Note: the PDK is modified. The flow below ran on IHP SG13G2 with a modified .lib file, in which the cells' delays, pin capacitances and power were randomly rescaled. The results are therefore not those of the original IHP SG13G2. The other PDK files (.lef, .gds, wire RC) are unchanged.

## config.mk

```make
export PLATFORM = ihp-sg13g2
export DESIGN_NAME = sdp_ram_reader
export DESIGN_NICKNAME = d
export VERILOG_FILES = /design/src/rtl/sdp_ram_reader.sv
export SDC_FILE = /design/constraint.sdc
export NUM_CORES = 1
export LEC_CHECK = 0
export ABC_CLOCK_PERIOD_IN_PS = 2400
export BUFFER_PORTS_ARGS = -buffer_cell sg13g2_buf_1
export CAP_MARGIN = 20
export CORE_MARGIN = 24
export CORE_UTILIZATION = 40
export DETAILED_ROUTE_END_ITERATION = 10
export HOLD_SLACK_MARGIN = 0.08
export LIB_FILES = /design/modified/sg13g2_stdcell_typ_1p20V_25C.lib
export PLACE_DENSITY_LB_ADDON = 0.25
export SYNTH_ARGS = -nofsm -noshare
export SYNTH_HDL_FRONTEND = slang
export SYNTH_SLANG_ARGS = --single-unit
```

## constraint.sdc

```tcl
create_clock -name clk -period 2.4 [get_ports clk]
set_input_delay 0.72 -clock clk [delete_from_list [all_inputs] [get_ports clk]]
set_output_delay 0.72 -clock clk [all_outputs]
set_load 0.01 [all_outputs]
```

## src/rtl/sdp_ram_reader.sv

```systemverilog
// Read-side controller for a simple dual-port RAM used as FIFO storage.
// Optional build macro SDP_RAM_READER_PARITY_EN adds an even-parity bit on rdata and drives parity_err.
module sdp_ram_reader #(
  parameter int unsigned DATA_WIDTH  = 32,
  parameter int unsigned DEPTH_BASE2 = 4
) (
  input  logic                   clk,
  input  logic                   rst_n,
  input  logic [DEPTH_BASE2:0]   wr_ptr,
  output logic [DEPTH_BASE2:0]   rd_ptr,
  output logic [DEPTH_BASE2-1:0] raddr,
`ifdef SDP_RAM_READER_PARITY_EN
  input  logic [DATA_WIDTH:0]    rdata,
`else
  input  logic [DATA_WIDTH-1:0]  rdata,
`endif
  output logic [DATA_WIDTH-1:0]  dout,
  output logic                   dout_valid,
  input  logic                   dout_ready,
  input  logic                   flush,
  output logic [DEPTH_BASE2:0]   count,
  output logic                   ovf_err,
  output logic                   parity_err
);

  localparam int unsigned PW = DEPTH_BASE2 + 1;
  // Largest legal occupancy: exactly one full RAM.
  localparam logic [PW-1:0] FULL_CNT = {1'b1, {DEPTH_BASE2{1'b0}}};

  logic [PW-1:0]         rd_ptr_q, rd_ptr_d;
  logic [DATA_WIDTH-1:0] dout_q, dout_d;
  logic                  dout_valid_q, dout_valid_d;
  logic                  ovf_q, ovf_d;
  logic                  empty;
  logic                  fetch;
  logic [PW-1:0]         count_c;

  assign empty   = (wr_ptr == rd_ptr_q);
  assign count_c = wr_ptr - rd_ptr_q;
  assign fetch   = !flush && !empty && (!dout_valid_q || dout_ready);

  assign rd_ptr     = rd_ptr_q;
  assign raddr      = rd_ptr_q[DEPTH_BASE2-1:0];
  assign dout       = dout_q;
  assign dout_valid = dout_valid_q;
  assign count      = count_c;
  assign ovf_err    = ovf_q;

  // Next-state: flush beats fetch, fetch beats a plain handshake.
  always_comb begin
    rd_ptr_d     = rd_ptr_q;
    dout_d       = dout_q;
    dout_valid_d = dout_valid_q;
    ovf_d        = ovf_q;
    if (flush) begin
      rd_ptr_d     = wr_ptr;
      dout_valid_d = 1'b0;
      ovf_d        = 1'b0;
    end else begin
      if (fetch) begin
        dout_d       = rdata[DATA_WIDTH-1:0];
        dout_valid_d = 1'b1;
        rd_ptr_d     = rd_ptr_q + PW'(1);
      end else if (dout_valid_q && dout_ready) begin
        dout_valid_d = 1'b0;
      end
      if (count_c > FULL_CNT) begin
        ovf_d = 1'b1;
      end
    end
  end

  always_ff @(posedge clk or negedge rst_n) begin
    if (!rst_n) begin
      rd_ptr_q     <= '0;
      dout_q       <= '0;
      dout_valid_q <= 1'b0;
      ovf_q        <= 1'b0;
    end else begin
      rd_ptr_q     <= rd_ptr_d;
      dout_q       <= dout_d;
      dout_valid_q <= dout_valid_d;
      ovf_q        <= ovf_d;
    end
  end

`ifdef SDP_RAM_READER_PARITY_EN
  logic par_q, par_d;

  // Parity flag travels with the word held in dout.
  always_comb begin
    par_d = par_q;
    if (flush) begin
      par_d = 1'b0;
    end else if (fetch) begin
      par_d = (^rdata[DATA_WIDTH-1:0]) != rdata[DATA_WIDTH];
    end else if (dout_valid_q && dout_ready) begin
      par_d = 1'b0;
    end
  end

  always_ff @(posedge clk or negedge rst_n) begin
    if (!rst_n) begin
      par_q <= 1'b0;
    end else begin
      par_q <= par_d;
    end
  end

  assign parity_err = par_q;
`else
  assign parity_err = 1'b0;
`endif

endmodule

```

## ihp-sg13g2_excerpts/config.mk

```make
# Excerpt of ihp-sg13g2/config.mk
# The design's config.mk overrides what is set with ?=.
export DONT_USE_CELLS += \
sg13g2_lgcp_1 \
sg13g2_sighold \
sg13g2_slgcp_1 \
sg13g2_dfrbp_2
export CORE_MARGIN ?= 17.5
export PLACE_DENSITY ?= 0.65
export MIN_ROUTING_LAYER    ?= Metal2
export MAX_ROUTING_LAYER    ?= Metal5
```

## ihp-sg13g2_excerpts/tech.lef

```lef
# Excerpt of ihp-sg13g2/lef/sg13g2_tech.lef
LAYER Metal1
  TYPE ROUTING ;
  DIRECTION HORIZONTAL ;
  PITCH 0.42 ;
  WIDTH 0.16 ;
END Metal1
LAYER Metal2
  TYPE ROUTING ;
  DIRECTION VERTICAL ;
  PITCH 0.48 ;
  WIDTH 0.20 ;
END Metal2
LAYER Metal3
  TYPE ROUTING ;
  DIRECTION HORIZONTAL ;
  PITCH 0.42 ;
  WIDTH 0.20 ;
END Metal3
LAYER Metal4
  TYPE ROUTING ;
  DIRECTION VERTICAL ;
  PITCH 0.48 ;
  WIDTH 0.20 ;
END Metal4
LAYER Metal5
  TYPE ROUTING ;
  DIRECTION HORIZONTAL ;
  PITCH 0.42 ;
  WIDTH 0.20 ;
END Metal5
# Excerpt of ihp-sg13g2/lef/sg13g2_stdcell.lef
SITE CoreSite
  CLASS CORE ;
  SIZE 0.48 BY 3.78 ;
END CoreSite
```

## ihp-sg13g2_excerpts/setRC.tcl

```tcl
# Excerpt of ihp-sg13g2/setRC.tcl
# kohm/um and pF/um, for estimates until the routed wires are extracted.
set_layer_rc -layer Metal2 -resistance 2.53519E-03 -capacitance 1.69121E-04
set_layer_rc -layer Metal3 -resistance 1.54329E-03 -capacitance 1.82832E-04
set_layer_rc -layer Metal4 -resistance 6.31424E-04 -capacitance 1.66454E-04
set_layer_rc -layer Metal5 -resistance 6.84051E-04 -capacitance 8.57431E-05
set_wire_rc -signal -resistance 2.07259E-03 -capacitance 1.73072E-04
set_wire_rc -clock -resistance 2.48603E-03 -capacitance 1.44812E-04
```

## ihp-sg13g2_excerpts/modified/cells.lib

```liberty
/* modified .lib: these are not the original PDK's values */
/* Excerpt of the modified library that the flow read. Cells: for some kinds of gate, the type with
   the most total area after synthesis (run 1). Some cells of the worst setup path after synthesis
   (run 1) are included. Delay tables are given for some arcs of that path, cut to the rows and
   columns near its slews and loads. Of an arc's conditions, only those that set its delay on the
   path are kept. Further tables are examples, with their first few index points only. Other cells,
   attributes and tables are omitted. */
/* /design/modified/sg13g2_stdcell_typ_1p20V_25C.lib (modified) */
library (sg13g2_stdcell_typ_1p20V_25C) {
  delay_model : table_lookup;
  capacitive_load_unit (1,pf);
  leakage_power_unit : "1pW";
  time_unit : "1ns";
  voltage_unit : "1V";
  input_threshold_pct_fall : 50;
  input_threshold_pct_rise : 50;
  nom_voltage : 1.2;
  output_threshold_pct_fall : 50;
  output_threshold_pct_rise : 50;
  slew_lower_threshold_pct_fall : 20;
  slew_lower_threshold_pct_rise : 20;
  slew_upper_threshold_pct_fall : 80;
  slew_upper_threshold_pct_rise : 80;
  power_lut_template (POWER_7x7ds1) {
    variable_1 : input_transition_time;
    variable_2 : total_output_net_capacitance;
  }
  lu_table_template (TIMING_DELAY_7x7ds1) {
    variable_1 : input_net_transition;
    variable_2 : total_output_net_capacitance;
  }
  power_lut_template (passive_POWER_7x1ds1) {
    variable_1 : input_transition_time;
  }
  cell (sg13g2_a21oi_2) {
    area : 14.5152;
    cell_leakage_power : 162.552;
    pin (Y) {
      direction : "output";
      function : "!((A1*A2)+B1)";
    }
    pin (A1) {
      direction : "input";
      capacitance : 0.00505734;
    }
    pin (A2) {
      direction : "input";
      capacitance : 0.00528984;
    }
    pin (B1) {
      direction : "input";
      capacitance : 0.0049069;
    }
  }
  cell (sg13g2_a221oi_1) {
    area : 14.5152;
    pin (Y) {
      direction : "output";
      function : "!((A1*A2)+(B1*B2)+C1)";
      timing () {
        related_pin : "B1";
        timing_sense : negative_unate;
        timing_type : combinational;
        when : "(A1 * !A2 * B2 * !C1)";
        cell_rise (TIMING_DELAY_7x7ds1) {
          index_1 ("0.0966, 0.174");
          index_2 ("0.001, 0.0234, 0.039");
          values ( \
            "0.190484, 0.508482, 0.723999", \
            "0.220874, 0.548991, 0.765049" \
          );
        }
      }
    }
    pin (A1) {
      direction : "input";
      capacitance : 0.0025809;
    }
    pin (A2) {
      direction : "input";
      capacitance : 0.00261215;
    }
    pin (B1) {
      direction : "input";
      capacitance : 0.00254434;
    }
    pin (B2) {
      direction : "input";
      capacitance : 0.00262791;
    }
    pin (C1) {
      direction : "input";
      capacitance : 0.00248463;
    }
  }
  cell (sg13g2_buf_8) {
    area : 23.5872;
    cell_leakage_power : 311.711;
    pin (X) {
      direction : "output";
      function : "A";
      timing () {
        related_pin : "A";
        timing_sense : positive_unate;
        timing_type : combinational;
        cell_rise (TIMING_DELAY_7x7ds1) {
          index_1 ("0.0186, 0.0966");
          index_2 ("0.001, 0.1872, 0.312");
          values ( \
            "0.0765424, 0.176334, 0.236432", \
            "0.12834, 0.229742, 0.289636" \
          );
        }
      }
    }
    pin (A) {
      direction : "input";
      capacitance : 0.0093367;
    }
  }
  cell (sg13g2_dfrbpq_1) {
    area : 48.9888;
    cell_leakage_power : 229.732;
    pin (Q) {
      direction : "output";
      function : "IQ";
      timing () {
        related_pin : "CLK";
        timing_sense : non_unate;
        timing_type : rising_edge;
        cell_rise (TIMING_DELAY_7x7ds1) {
          index_1 ("0.0186, 0.0966");
          index_2 ("0.001, 0.0234, 0.039");
          values ( \
            "0.212584, 0.301316, 0.360226", \
            "0.263681, 0.353195, 0.412262" \
          );
        }
      }
    }
    pin (CLK) {
      direction : "input";
      capacitance : 0.00271429;
      internal_power () {
        rise_power (passive_POWER_7x1ds1) {
          index_1 ("0.0186, 0.0966");
          values ( \
            "0.00817463, 0.00788877" \
          );
        }
      }
    }
    pin (D) {
      direction : "input";
      capacitance : 0.00139123;
    }
    pin (RESET_B) {
      direction : "input";
      capacitance : 0.00498493;
    }
    ff (IQ,IQN) {
      clear : "RESET_B'";
      clocked_on : "CLK";
      next_state : "D";
    }
  }
  cell (sg13g2_inv_1) {
    area : 5.4432;
    cell_leakage_power : 47.8824;
    pin (Y) {
      direction : "output";
      function : "!(A)";
      timing () {
        related_pin : "A";
        timing_sense : negative_unate;
        timing_type : combinational;
        cell_rise (TIMING_DELAY_7x7ds1) {
          index_1 ("0.0186, 0.0966, 0.174");
          index_2 ("0.001, 0.0234");
          values ( \
            "0.0275567, 0.113762", \
            "0.0533768, 0.170688", \
            "0.0662755, 0.21578" \
          );
        }
      }
    }
    pin (A) {
      direction : "input";
      capacitance : 0.0029248;
    }
  }
  cell (sg13g2_mux2_1) {
    area : 18.144;
    cell_leakage_power : 177.364;
    pin (X) {
      direction : "output";
      function : "(!S*A0)+(S*A1)";
      timing () {
        related_pin : "A0";
        timing_sense : positive_unate;
        timing_type : combinational;
        cell_rise (TIMING_DELAY_7x7ds1) {
          index_1 ("0.0186, 0.0966, 0.174");
          index_2 ("0.001, 0.0234");
          values ( \
            "0.0816506, 0.154637", \
            "0.118354, 0.191684", \
            "0.14333, 0.217583" \
          );
        }
      }
      internal_power () {
        related_pin : "S";
        rise_power (POWER_7x7ds1) {
          index_1 ("0.0186, 0.0966");
          index_2 ("0.001, 0.0234");
          values ( \
            "0.00953061, 0.00993024", \
            "0.0094347, 0.00981407" \
          );
        }
      }
    }
    pin (A0) {
      direction : "input";
      capacitance : 0.00364252;
    }
    pin (A1) {
      direction : "input";
      capacitance : 0.00377884;
    }
    pin (S) {
      direction : "input";
      capacitance : 0.00661591;
    }
  }
  cell (sg13g2_nand2_1) {
    area : 7.2576;
    pin (Y) {
      direction : "output";
      function : "!(A*B)";
      timing () {
        related_pin : "A";
        timing_sense : negative_unate;
        timing_type : combinational;
        cell_rise (TIMING_DELAY_7x7ds1) {
          index_1 ("0.0186, 0.0966, 0.174");
          index_2 ("0.001, 0.0234");
          values ( \
            "0.0406652, 0.15548", \
            "0.078233, 0.231828", \
            "0.0969809, 0.292321" \
          );
        }
      }
    }
    pin (A) {
      direction : "input";
      capacitance : 0.00300137;
    }
    pin (B) {
      direction : "input";
      capacitance : 0.00309724;
    }
  }
  cell (sg13g2_nand2b_1) {
    area : 9.072;
    cell_leakage_power : 120.901;
    pin (Y) {
      direction : "output";
      function : "!(!A_N*B)";
      timing () {
        related_pin : "A_N";
        timing_sense : positive_unate;
        timing_type : combinational;
        cell_fall (TIMING_DELAY_7x7ds1) {
          index_1 ("0.0186, 0.0966, 0.174");
          index_2 ("0.001, 0.0234");
          values ( \
            "0.112144, 0.284048", \
            "0.169796, 0.342762", \
            "0.205564, 0.379061" \
          );
        }
      }
    }
    pin (A_N) {
      direction : "input";
      capacitance : 0.00233187;
    }
    pin (B) {
      direction : "input";
      capacitance : 0.00314638;
    }
  }
  cell (sg13g2_nor2b_1) {
    area : 9.072;
    cell_leakage_power : 93.7858;
    pin (Y) {
      direction : "output";
      function : "!(A+!B_N)";
      timing () {
        related_pin : "A";
        timing_sense : negative_unate;
        timing_type : combinational;
        cell_rise (TIMING_DELAY_7x7ds1) {
          index_1 ("0.0186, 0.0966, 0.174");
          index_2 ("0.001, 0.0234, 0.039");
          values ( \
            "0.052983, 0.252132, 0.387384", \
            "0.0873812, 0.30504, 0.440464", \
            "0.105924, 0.355203, 0.492764" \
          );
        }
      }
    }
    pin (A) {
      direction : "input";
      capacitance : 0.00257266;
    }
    pin (B_N) {
      direction : "input";
      capacitance : 0.00199402;
    }
  }
  cell (sg13g2_o21ai_1) {
    area : 9.072;
    cell_leakage_power : 101.312;
    pin (Y) {
      direction : "output";
      function : "!((A1+A2)*B1)";
      timing () {
        related_pin : "A2";
        timing_sense : negative_unate;
        timing_type : combinational;
        cell_fall (TIMING_DELAY_7x7ds1) {
          index_1 ("0.0966, 0.174, 0.3294, 0.6408");
          index_2 ("0.001, 0.0234");
          values ( \
            "0.0994793, 0.268298", \
            "0.119681, 0.314267", \
            "0.14358, 0.388292", \
            "0.168389, 0.499945" \
          );
        }
      }
    }
    pin (A1) {
      direction : "input";
      capacitance : 0.00441673;
    }
    pin (A2) {
      direction : "input";
      capacitance : 0.00437619;
    }
    pin (B1) {
      direction : "input";
      capacitance : 0.00420462;
    }
  }
  cell (sg13g2_or2_1) {
    area : 9.072;
    cell_leakage_power : 63.1923;
    pin (X) {
      direction : "output";
      function : "(A+B)";
      timing () {
        related_pin : "A";
        timing_sense : positive_unate;
        timing_type : combinational;
        cell_rise (TIMING_DELAY_7x7ds1) {
          index_1 ("0.0186, 0.0966");
          index_2 ("0.001, 0.0234");
          values ( \
            "0.079477, 0.172501", \
            "0.131878, 0.225639" \
          );
        }
      }
    }
    pin (A) {
      direction : "input";
      capacitance : 0.00318469;
    }
    pin (B) {
      direction : "input";
      capacitance : 0.00296328;
    }
  }
  cell (sg13g2_tielo) {
    area : 7.2576;
    cell_leakage_power : 52.6417;
    pin (L_LO) {
      direction : "output";
      function : "0";
    }
  }
  cell (sg13g2_xnor2_1) {
    area : 14.5152;
    cell_leakage_power : 132.442;
    pin (Y) {
      direction : "output";
      function : "!(A^B)";
      timing () {
        related_pin : "B";
        timing_sense : non_unate;
        timing_type : combinational;
        cell_rise (TIMING_DELAY_7x7ds1) {
          index_1 ("0.0966, 0.174");
          index_2 ("0.001, 0.0234");
          values ( \
            "0.109387, 0.313523", \
            "0.135121, 0.363221" \
          );
        }
      }
      internal_power () {
        related_pin : "B";
        rise_power (POWER_7x7ds1) {
          index_1 ("0.0186, 0.0966");
          index_2 ("0.001, 0.0234, 0.039");
          values ( \
            "0.00795466, 0.0079216, 0.00774113", \
            "0.00761747, 0.00777512, 0.00773681" \
          );
        }
      }
    }
    pin (A) {
      direction : "input";
      capacitance : 0.00477852;
    }
    pin (B) {
      direction : "input";
      capacitance : 0.00432506;
    }
  }
}
```

(results with the modified .lib)
# Use of the excerpt's cells after synthesis (run 1)
# synth_cells_by_type
cell,n,area_um2
dfrbpq_1,39,1910.6
mux2_1,31,562.5
xnor2_1,8,116.1
nand2b_1,11,99.8
buf_8,3,70.8
nor2b_1,5,45.4
o21ai_1,5,45.4
a21oi_2,3,43.5
nand2_1,5,36.3
or2_1,2,18.1
inv_1,3,16.3
a221oi_1,1,14.5
tielo,1,7.3
types not in the excerpt (12),31,364.6
all cells,148,3351.1

# Cell delays on the worst setup path before layout (run 1)
# Ideal clock, no wire load.
# synth_path_start
path_kind,input to output
input_arrival_ns,0.7200
# synth_path_arcs
cell,arc,edge_in_out,input_transition_ns,fanout,load_pF,cell_delay_ns,t_out_ns
nand2b_1,A_N to Y,fall to fall,0.0000,3,0.0100,0.1675,0.8875
a221oi_1,B1 to Y,fall to rise,0.1662,2,0.0072,0.3092,1.1967
o21ai_1,A2 to Y,rise to fall,0.2551,3,0.0083,0.2039,1.4006
nand2_1,A to Y,fall to rise,0.1376,1,0.0043,0.1144,1.5150
xnor2_1,B to Y,rise to rise,0.0985,1,0.0100,0.1923,1.7073
# synth_path_end
arrival_ns,1.7073
t_required_ns,1.6800
path_slack_ns,-0.0273

(results with the modified .lib)
==> impl_metrics.tcl, run 1 <==
set metrics [dict create \
    worstSetupEndpointType "output port" \
    syn2layout_area_growth_pct 30.9 \
    synthMuxAreaShare 0.180 \
    crit_required_ps 1680 \
    cp.arrival_ps 1960 \
    syn_area_mm2 0.00335 \
    drv_cap 0 \
    cts_buffer_depth 2 \
    worst_path_largest_cell_delay_ps 330 \
    drc 0 \
    antenna_cells 0 \
    crit_path_start_kind "input port" \
    grt_pass1_vias 1539 \
    path_cells "buf_16, nand2b_1, a221oi_1, o21ai_1, nand2_1, xnor2_1, buf_2" \
    wl_per_cell_um 28.1 \
    worst_slack_ps -283 \
    yosysSeqAreaShare 0.570 \
    synth_nets 189 \
    violations "setup timing" \
    hold_violations 0 \
    drtIter0Drc 67 \
    wl_metal3_um 3680 \
    dr.pass1.iters 4 \
    place_hpwl_um 6270 \
    grt_max_degree 9 \
    nets 311 \
    ys.warnings.count 1 \
    drv_fanout 0 \
    grt_pass1_wl_um 11200 \
    placed_area_mm2 0.00415 \
    path_clk_slew_ps 50 \
    setup_viol 2 \
    synthesis.instances 148 \
    status "finished, violations left" \
    numCtsBuffers 9 \
    ys_types 25 \
    metal4WireLength_um 11 \
    fin_area_mm2 0.00439 \
    tightest_slew_ps 281 \
    min_path_type "reg2reg" \
    path_class "in2out" \
    multiInputGateArea_mm2 0.00124 \
    synth_comb_area_leader "multiplexers" \
    finalWirelength_um 7560 \
    highest_layer "Metal4" \
    wl_metal2_um 3870 \
    seq_area_mm2 0.00191 \
    yosys.area_share.simple 0.0915 \
    grt_usage 0.0548 \
    ctsHoldBuffers 0 \
    avgSynthCellArea_um2 22.6 \
    insertion_delay_ps 330 \
    synth-seq-cells 39 \
    ir_drop_mv 2.68 \
    cp_max_fo 3 \
    cts_sinks 39 \
    gp_congestion 0.572 \
    vias 1425 \
    die_x_um 140 \
    leakage_nw 201 \
    nWellTaps 0 \
    final_antenna_net_count 0 \
    die_area_mm2 0.0195 \
    final_common_cell "buf_1" \
    fillCellCount 456 \
    slew_headroom 0.888 \
    dieHeight_um 140 \
    avgViaCountPerCell 5.30 \
    portBuffers 88 \
    finalCritPeriodShare 1.12 \
    crit_buf_inv 2 \
    synth_xor_area_frac 0.0476 \
    rows 23 \
    fmax_ghz 0.373 \
    h-tree-depth 3 \
    antenna_found_initial 0 \
    dp_slack_ps -308 \
    finClkSkew_ps 7.78 \
    cp_top_family "compound AO/OA/AOI/OAI gates" \
    grt-ovfl-total 0 \
    post-route-min-period_ps 2680 \
    ios 90 \
    synth_compound_area_frac 0.0498 \
    drv_slew 0 \
    clk_root_buffer_cell "buf_4" \
    core_area_mm2 0.00793 \
    drive_gt1_frac 0.108 \
    initial_core_util 0.423 \
    cts_tree "built" \
    p_per_area_mw_per_mm2 335 \
    layout_common_cells "buf_1 (108), dfrbpq_1 (39), mux2_1 (31), nand2b_1 (11), buf_4 (10)" \
    grt_setup_unrepaired "true" \
    slowest_stage "a221oi_1" \
]
-- flip-flops by register name, indices dropped and copies added (netlist names) --
signal      flops
rd_ptr          5
ovf_err         1
dout           32
dout_valid      1
-- where the power goes --
group          total [W]  switching (W)  internal, W
Sequential      0.000788      0.0000443     0.000743
Clock           0.000280       0.000140     0.000140
Combinational   0.000403       0.000195     0.000208
Total            0.00147       0.000379      0.00109
-- synth_stat cells, drive strengths merged --
cell type	number	share of area
a22oi	3	0.0097
nand3	2	0.0054
nor2b	5	0.014
o21ai	5	0.014
xor2	3	0.013
a21oi	5	0.018
xnor2	8	0.035
buf	11	0.054
inv	3	0.0049
mux2	33	0.18
nand3b	1	0.0038
or2	2	0.0054
dfrbpq	39	0.57
nor2	6	0.013
a221oi	1	0.0043
nand4	3	0.0097
nand2	5	0.011
nand2b	11	0.030
a21o	1	0.0038
tielo	1	0.0022
-- cells by family (layout without fill, tap and decap cells) --
family	after synthesis	after routing
flip-flops	39	39
other	1	1
multiplexers	33	33
buffers and inverters	14	135
XOR/XNOR	11	11
AND/OR/NAND/NOR	35	35
AO/OA/AOI/OAI	15	15
-- worst paths after layout --
kind	start	end	slack (ps)	depth (start not counted)
setup reg to reg	rd_ptr[2]	rd_ptr[2]	390	8
hold reg to reg	dout[20]	dout[20]	410	1
setup / recovery	wr_ptr[1]	count[4]	-280	7
hold / removal	dout[20]	dout[20]	410	1
min in group asynchronous	rst_n	dout[3]	870	1
max in group asynchronous	rst_n	dout[14]	1100	3
-- per-stage QoR --
step                      TNS, ps  power [W]  instances  hold WS [ps]   util
after global placement      -4590    0.00119        257           395  0.523
final                        -379    0.00147        269           412  0.553
after CTS                    -416    0.00149        269           420  0.548
after floorplan             -27.3    0.00102        148           420      -
after global routing         -574    0.00156        269           437  0.553
after detailed placement    -5680    0.00119        257           398  0.523
-- worst register-to-register path, stage by stage, from the launching register on --
cell and delay (ps):
dfrbpq_1 360, xnor2_1 240, nand4_1 250, buf_1 170, o21ai_1 200, buf_4 270, buf_8 150, a22oi_1 90
nand2b_1 110
-- layout make-up --
class / instances / share of cell area
inverters: 3 / 0.00372
flip-flops and latches: 39 / 0.436
tie cells: 1 / 0.00165
multi-input cells: 94 / 0.282
repair buffers: 122 / 0.245
clock buffers: 10 / 0.0319
-- routing by layer --
metal / vias to the layer above / global-route usage
Metal5: - / 0
Metal4: 0 / 0
Metal3: 4 / 0.0929
Metal2: 645 / 0.130
Metal1: 776 / -
-- timing repair --
action	4_1_cts	5_1_grt
pin swaps	3	3
endpoints found under the setup margin	2	3
resized for setup	6	3
hold endpoints to repair	0	0
setup buffers	2	0
Power figures use the tool's default switching activity.
==> run 2, diff against run 1 <==
--- a/config.mk
+++ b/config.mk
@@ -14,6 +14,7 @@
 export HOLD_SLACK_MARGIN = 0.08
 export LIB_FILES = /design/modified/sg13g2_stdcell_typ_1p20V_25C.lib
 export PLACE_DENSITY_LB_ADDON = 0.25
+export SKIP_CTS_REPAIR_TIMING = 1
 export SYNTH_ARGS = -nofsm -noshare
 export SYNTH_HDL_FRONTEND = slang
 export SYNTH_SLANG_ARGS = --single-unit
(results with the modified .lib)
==> impl_metrics.tcl, run 2 (synthesis results as in run 1) <==
set metrics [dict create \
    status "finished, violations left" \
    slowest_stage "a221oi_1" \
    fmax_ghz 0.363 \
    path_cells "buf_16, nand2b_1, a221oi_1, o21ai_1, nand2_1, xnor2_1, buf_2" \
    nWellTaps 0 \
    clk_root_buffer_cell "buf_4" \
    cts_tree "built" \
    largest_reg_flops 32 \
    drc 0 \
    net-switching-power_w 0.000379 \
    initial_core_util 0.423 \
    cts_sinks 39 \
    layout_common_cells "buf_1 (108), dfrbpq_1 (39), mux2_1 (31), nand2b_1 (11), buf_4 (10)" \
    setup_viol 2 \
    grt_pass1_wl_um 11000 \
    dieHeight_um 140 \
    drive_gt1_frac 0.104 \
    crit_path_start_kind "input port" \
    cp-startpoint "wr_ptr[0]" \
    slew_headroom 0.883 \
    final_common_cell "buf_1" \
    p_per_area_mw_per_mm2 337 \
    drv_slew 0 \
    switching_share 0.258 \
    grt_max_degree 9 \
    grt_setup_unrepaired "true" \
    violations "setup timing" \
    vias 1434 \
    worstSetupEndpointType "output port" \
    hold_violations 0 \
    seqPwrFrac 0.537 \
    min_from "dout[20]" \
    path_clk_slew_ps 50 \
    die_x_um 140 \
    tightest_slew_ps 294 \
    drtIter0Drc 48 \
    p_int_w 0.00109 \
    finalWirelength_um 7610 \
    crit_required_ps 1680 \
    portBuffers 88 \
    fin_area_mm2 0.00435 \
    syn2layout_area_growth_pct 29.9 \
    drv_cap 0 \
    worst_slack_ps -356 \
    avgViaCountPerCell 5.35 \
    rows 23 \
    whs_ps 412 \
    nets 310 \
    ir_drop_mv 2.68 \
    grt-ovfl-total 0 \
    finClkSkew_ps 7.74 \
    post-route-min-period_ps 2760 \
    placed_area_mm2 0.00415 \
    cts_buffer_depth 2 \
    leakage_nw 202 \
    cp.arrival_ps 2040 \
    h-tree-depth 3 \
    numCtsBuffers 9 \
    clockPowerShare 0.191 \
    cp_max_fo 2 \
    rr_startpoint "rd_ptr[2]" \
    core_area_mm2 0.00793 \
    die_area_mm2 0.0195 \
    place_hpwl_um 6270 \
    min_path_type "reg2reg" \
    ios 90 \
    insertion_delay_ps 330 \
    worst_path_largest_cell_delay_ps 340 \
    wl_per_cell_um 28.4 \
    drv_fanout 0 \
    gp_congestion 0.572 \
    combinationalPowerShare 0.272 \
    finalCritPeriodShare 1.15 \
    grt_pass1_vias 1538 \
    antenna_found_initial 0 \
    path_class "in2out" \
    final_antenna_net_count 0 \
    antenna_cells 0 \
    grt_usage 0.0541 \
    dr.pass1.iters 4 \
]
[run 2: final cells by class]
class,count,area (µm²)
Timing Repair Buffer,121,1050
Clock buffer,10,140
Sequential cell,39,1910
Inverter,3,16.3
Fill cell,460,3570
Multi-Input combinational cell,94,1240
Tie cell,1,7.26
[run 2: power by group through the flow]
stage | Clock [W] | Sequential (W) | Combinational [W]
2_1_floorplan | 0 | 0.000821 | 0.000199
3_3_place_gp | 0 | 0.000796 | 0.000392
3_5_place_dp | 0 | 0.000799 | 0.000395
4_1_cts | 0.000291 | 0.000789 | 0.000398
5_1_grt | 0.000316 | 0.000799 | 0.000439
6_report | 0.000280 | 0.000788 | 0.000399
[run 2: final timing paths]
check,cells past startpoint,slack [ps],endpoint
max in group asynchronous,3,1090,dout[14]
max,7,-360,count[4]
min in group asynchronous,1,890,dout[3]
min,1,410,dout[20]
max reg2reg,8,390,rd_ptr[2]
min reg2reg,1,410,dout[20]
[run 2: layer usage]
metal	vias up	track usage	wire length (µm)
Metal3	4	0.0927	3680
Metal1	775	-	-
Metal2	655	0.127	3920
Metal5	-	0	0
Metal4	0	0	11
[run 2: stage by stage]
step / util / std cells / setup WS (ps) / total power [W] / TNS [ps]
floorplan: - / 148 / -27.3 / 0.00102 / -27.3
global placement: 0.523 / 257 / -270 / 0.00119 / -4590
detailed placement: 0.523 / 257 / -308 / 0.00119 / -5680
CTS: 0.541 / 267 / -314 / 0.00148 / -463
global route: 0.549 / 268 / -469 / 0.00155 / -638
finish: 0.549 / 268 / -356 / 0.00147 / -473
[run 2: critical path, delay by kind of cell]
family / cells / cell delay (ps)
compound gates: 2 / 560
buf+inv: 2 / 250
xor+xnor: 1 / 170
simple gates: 2 / 330
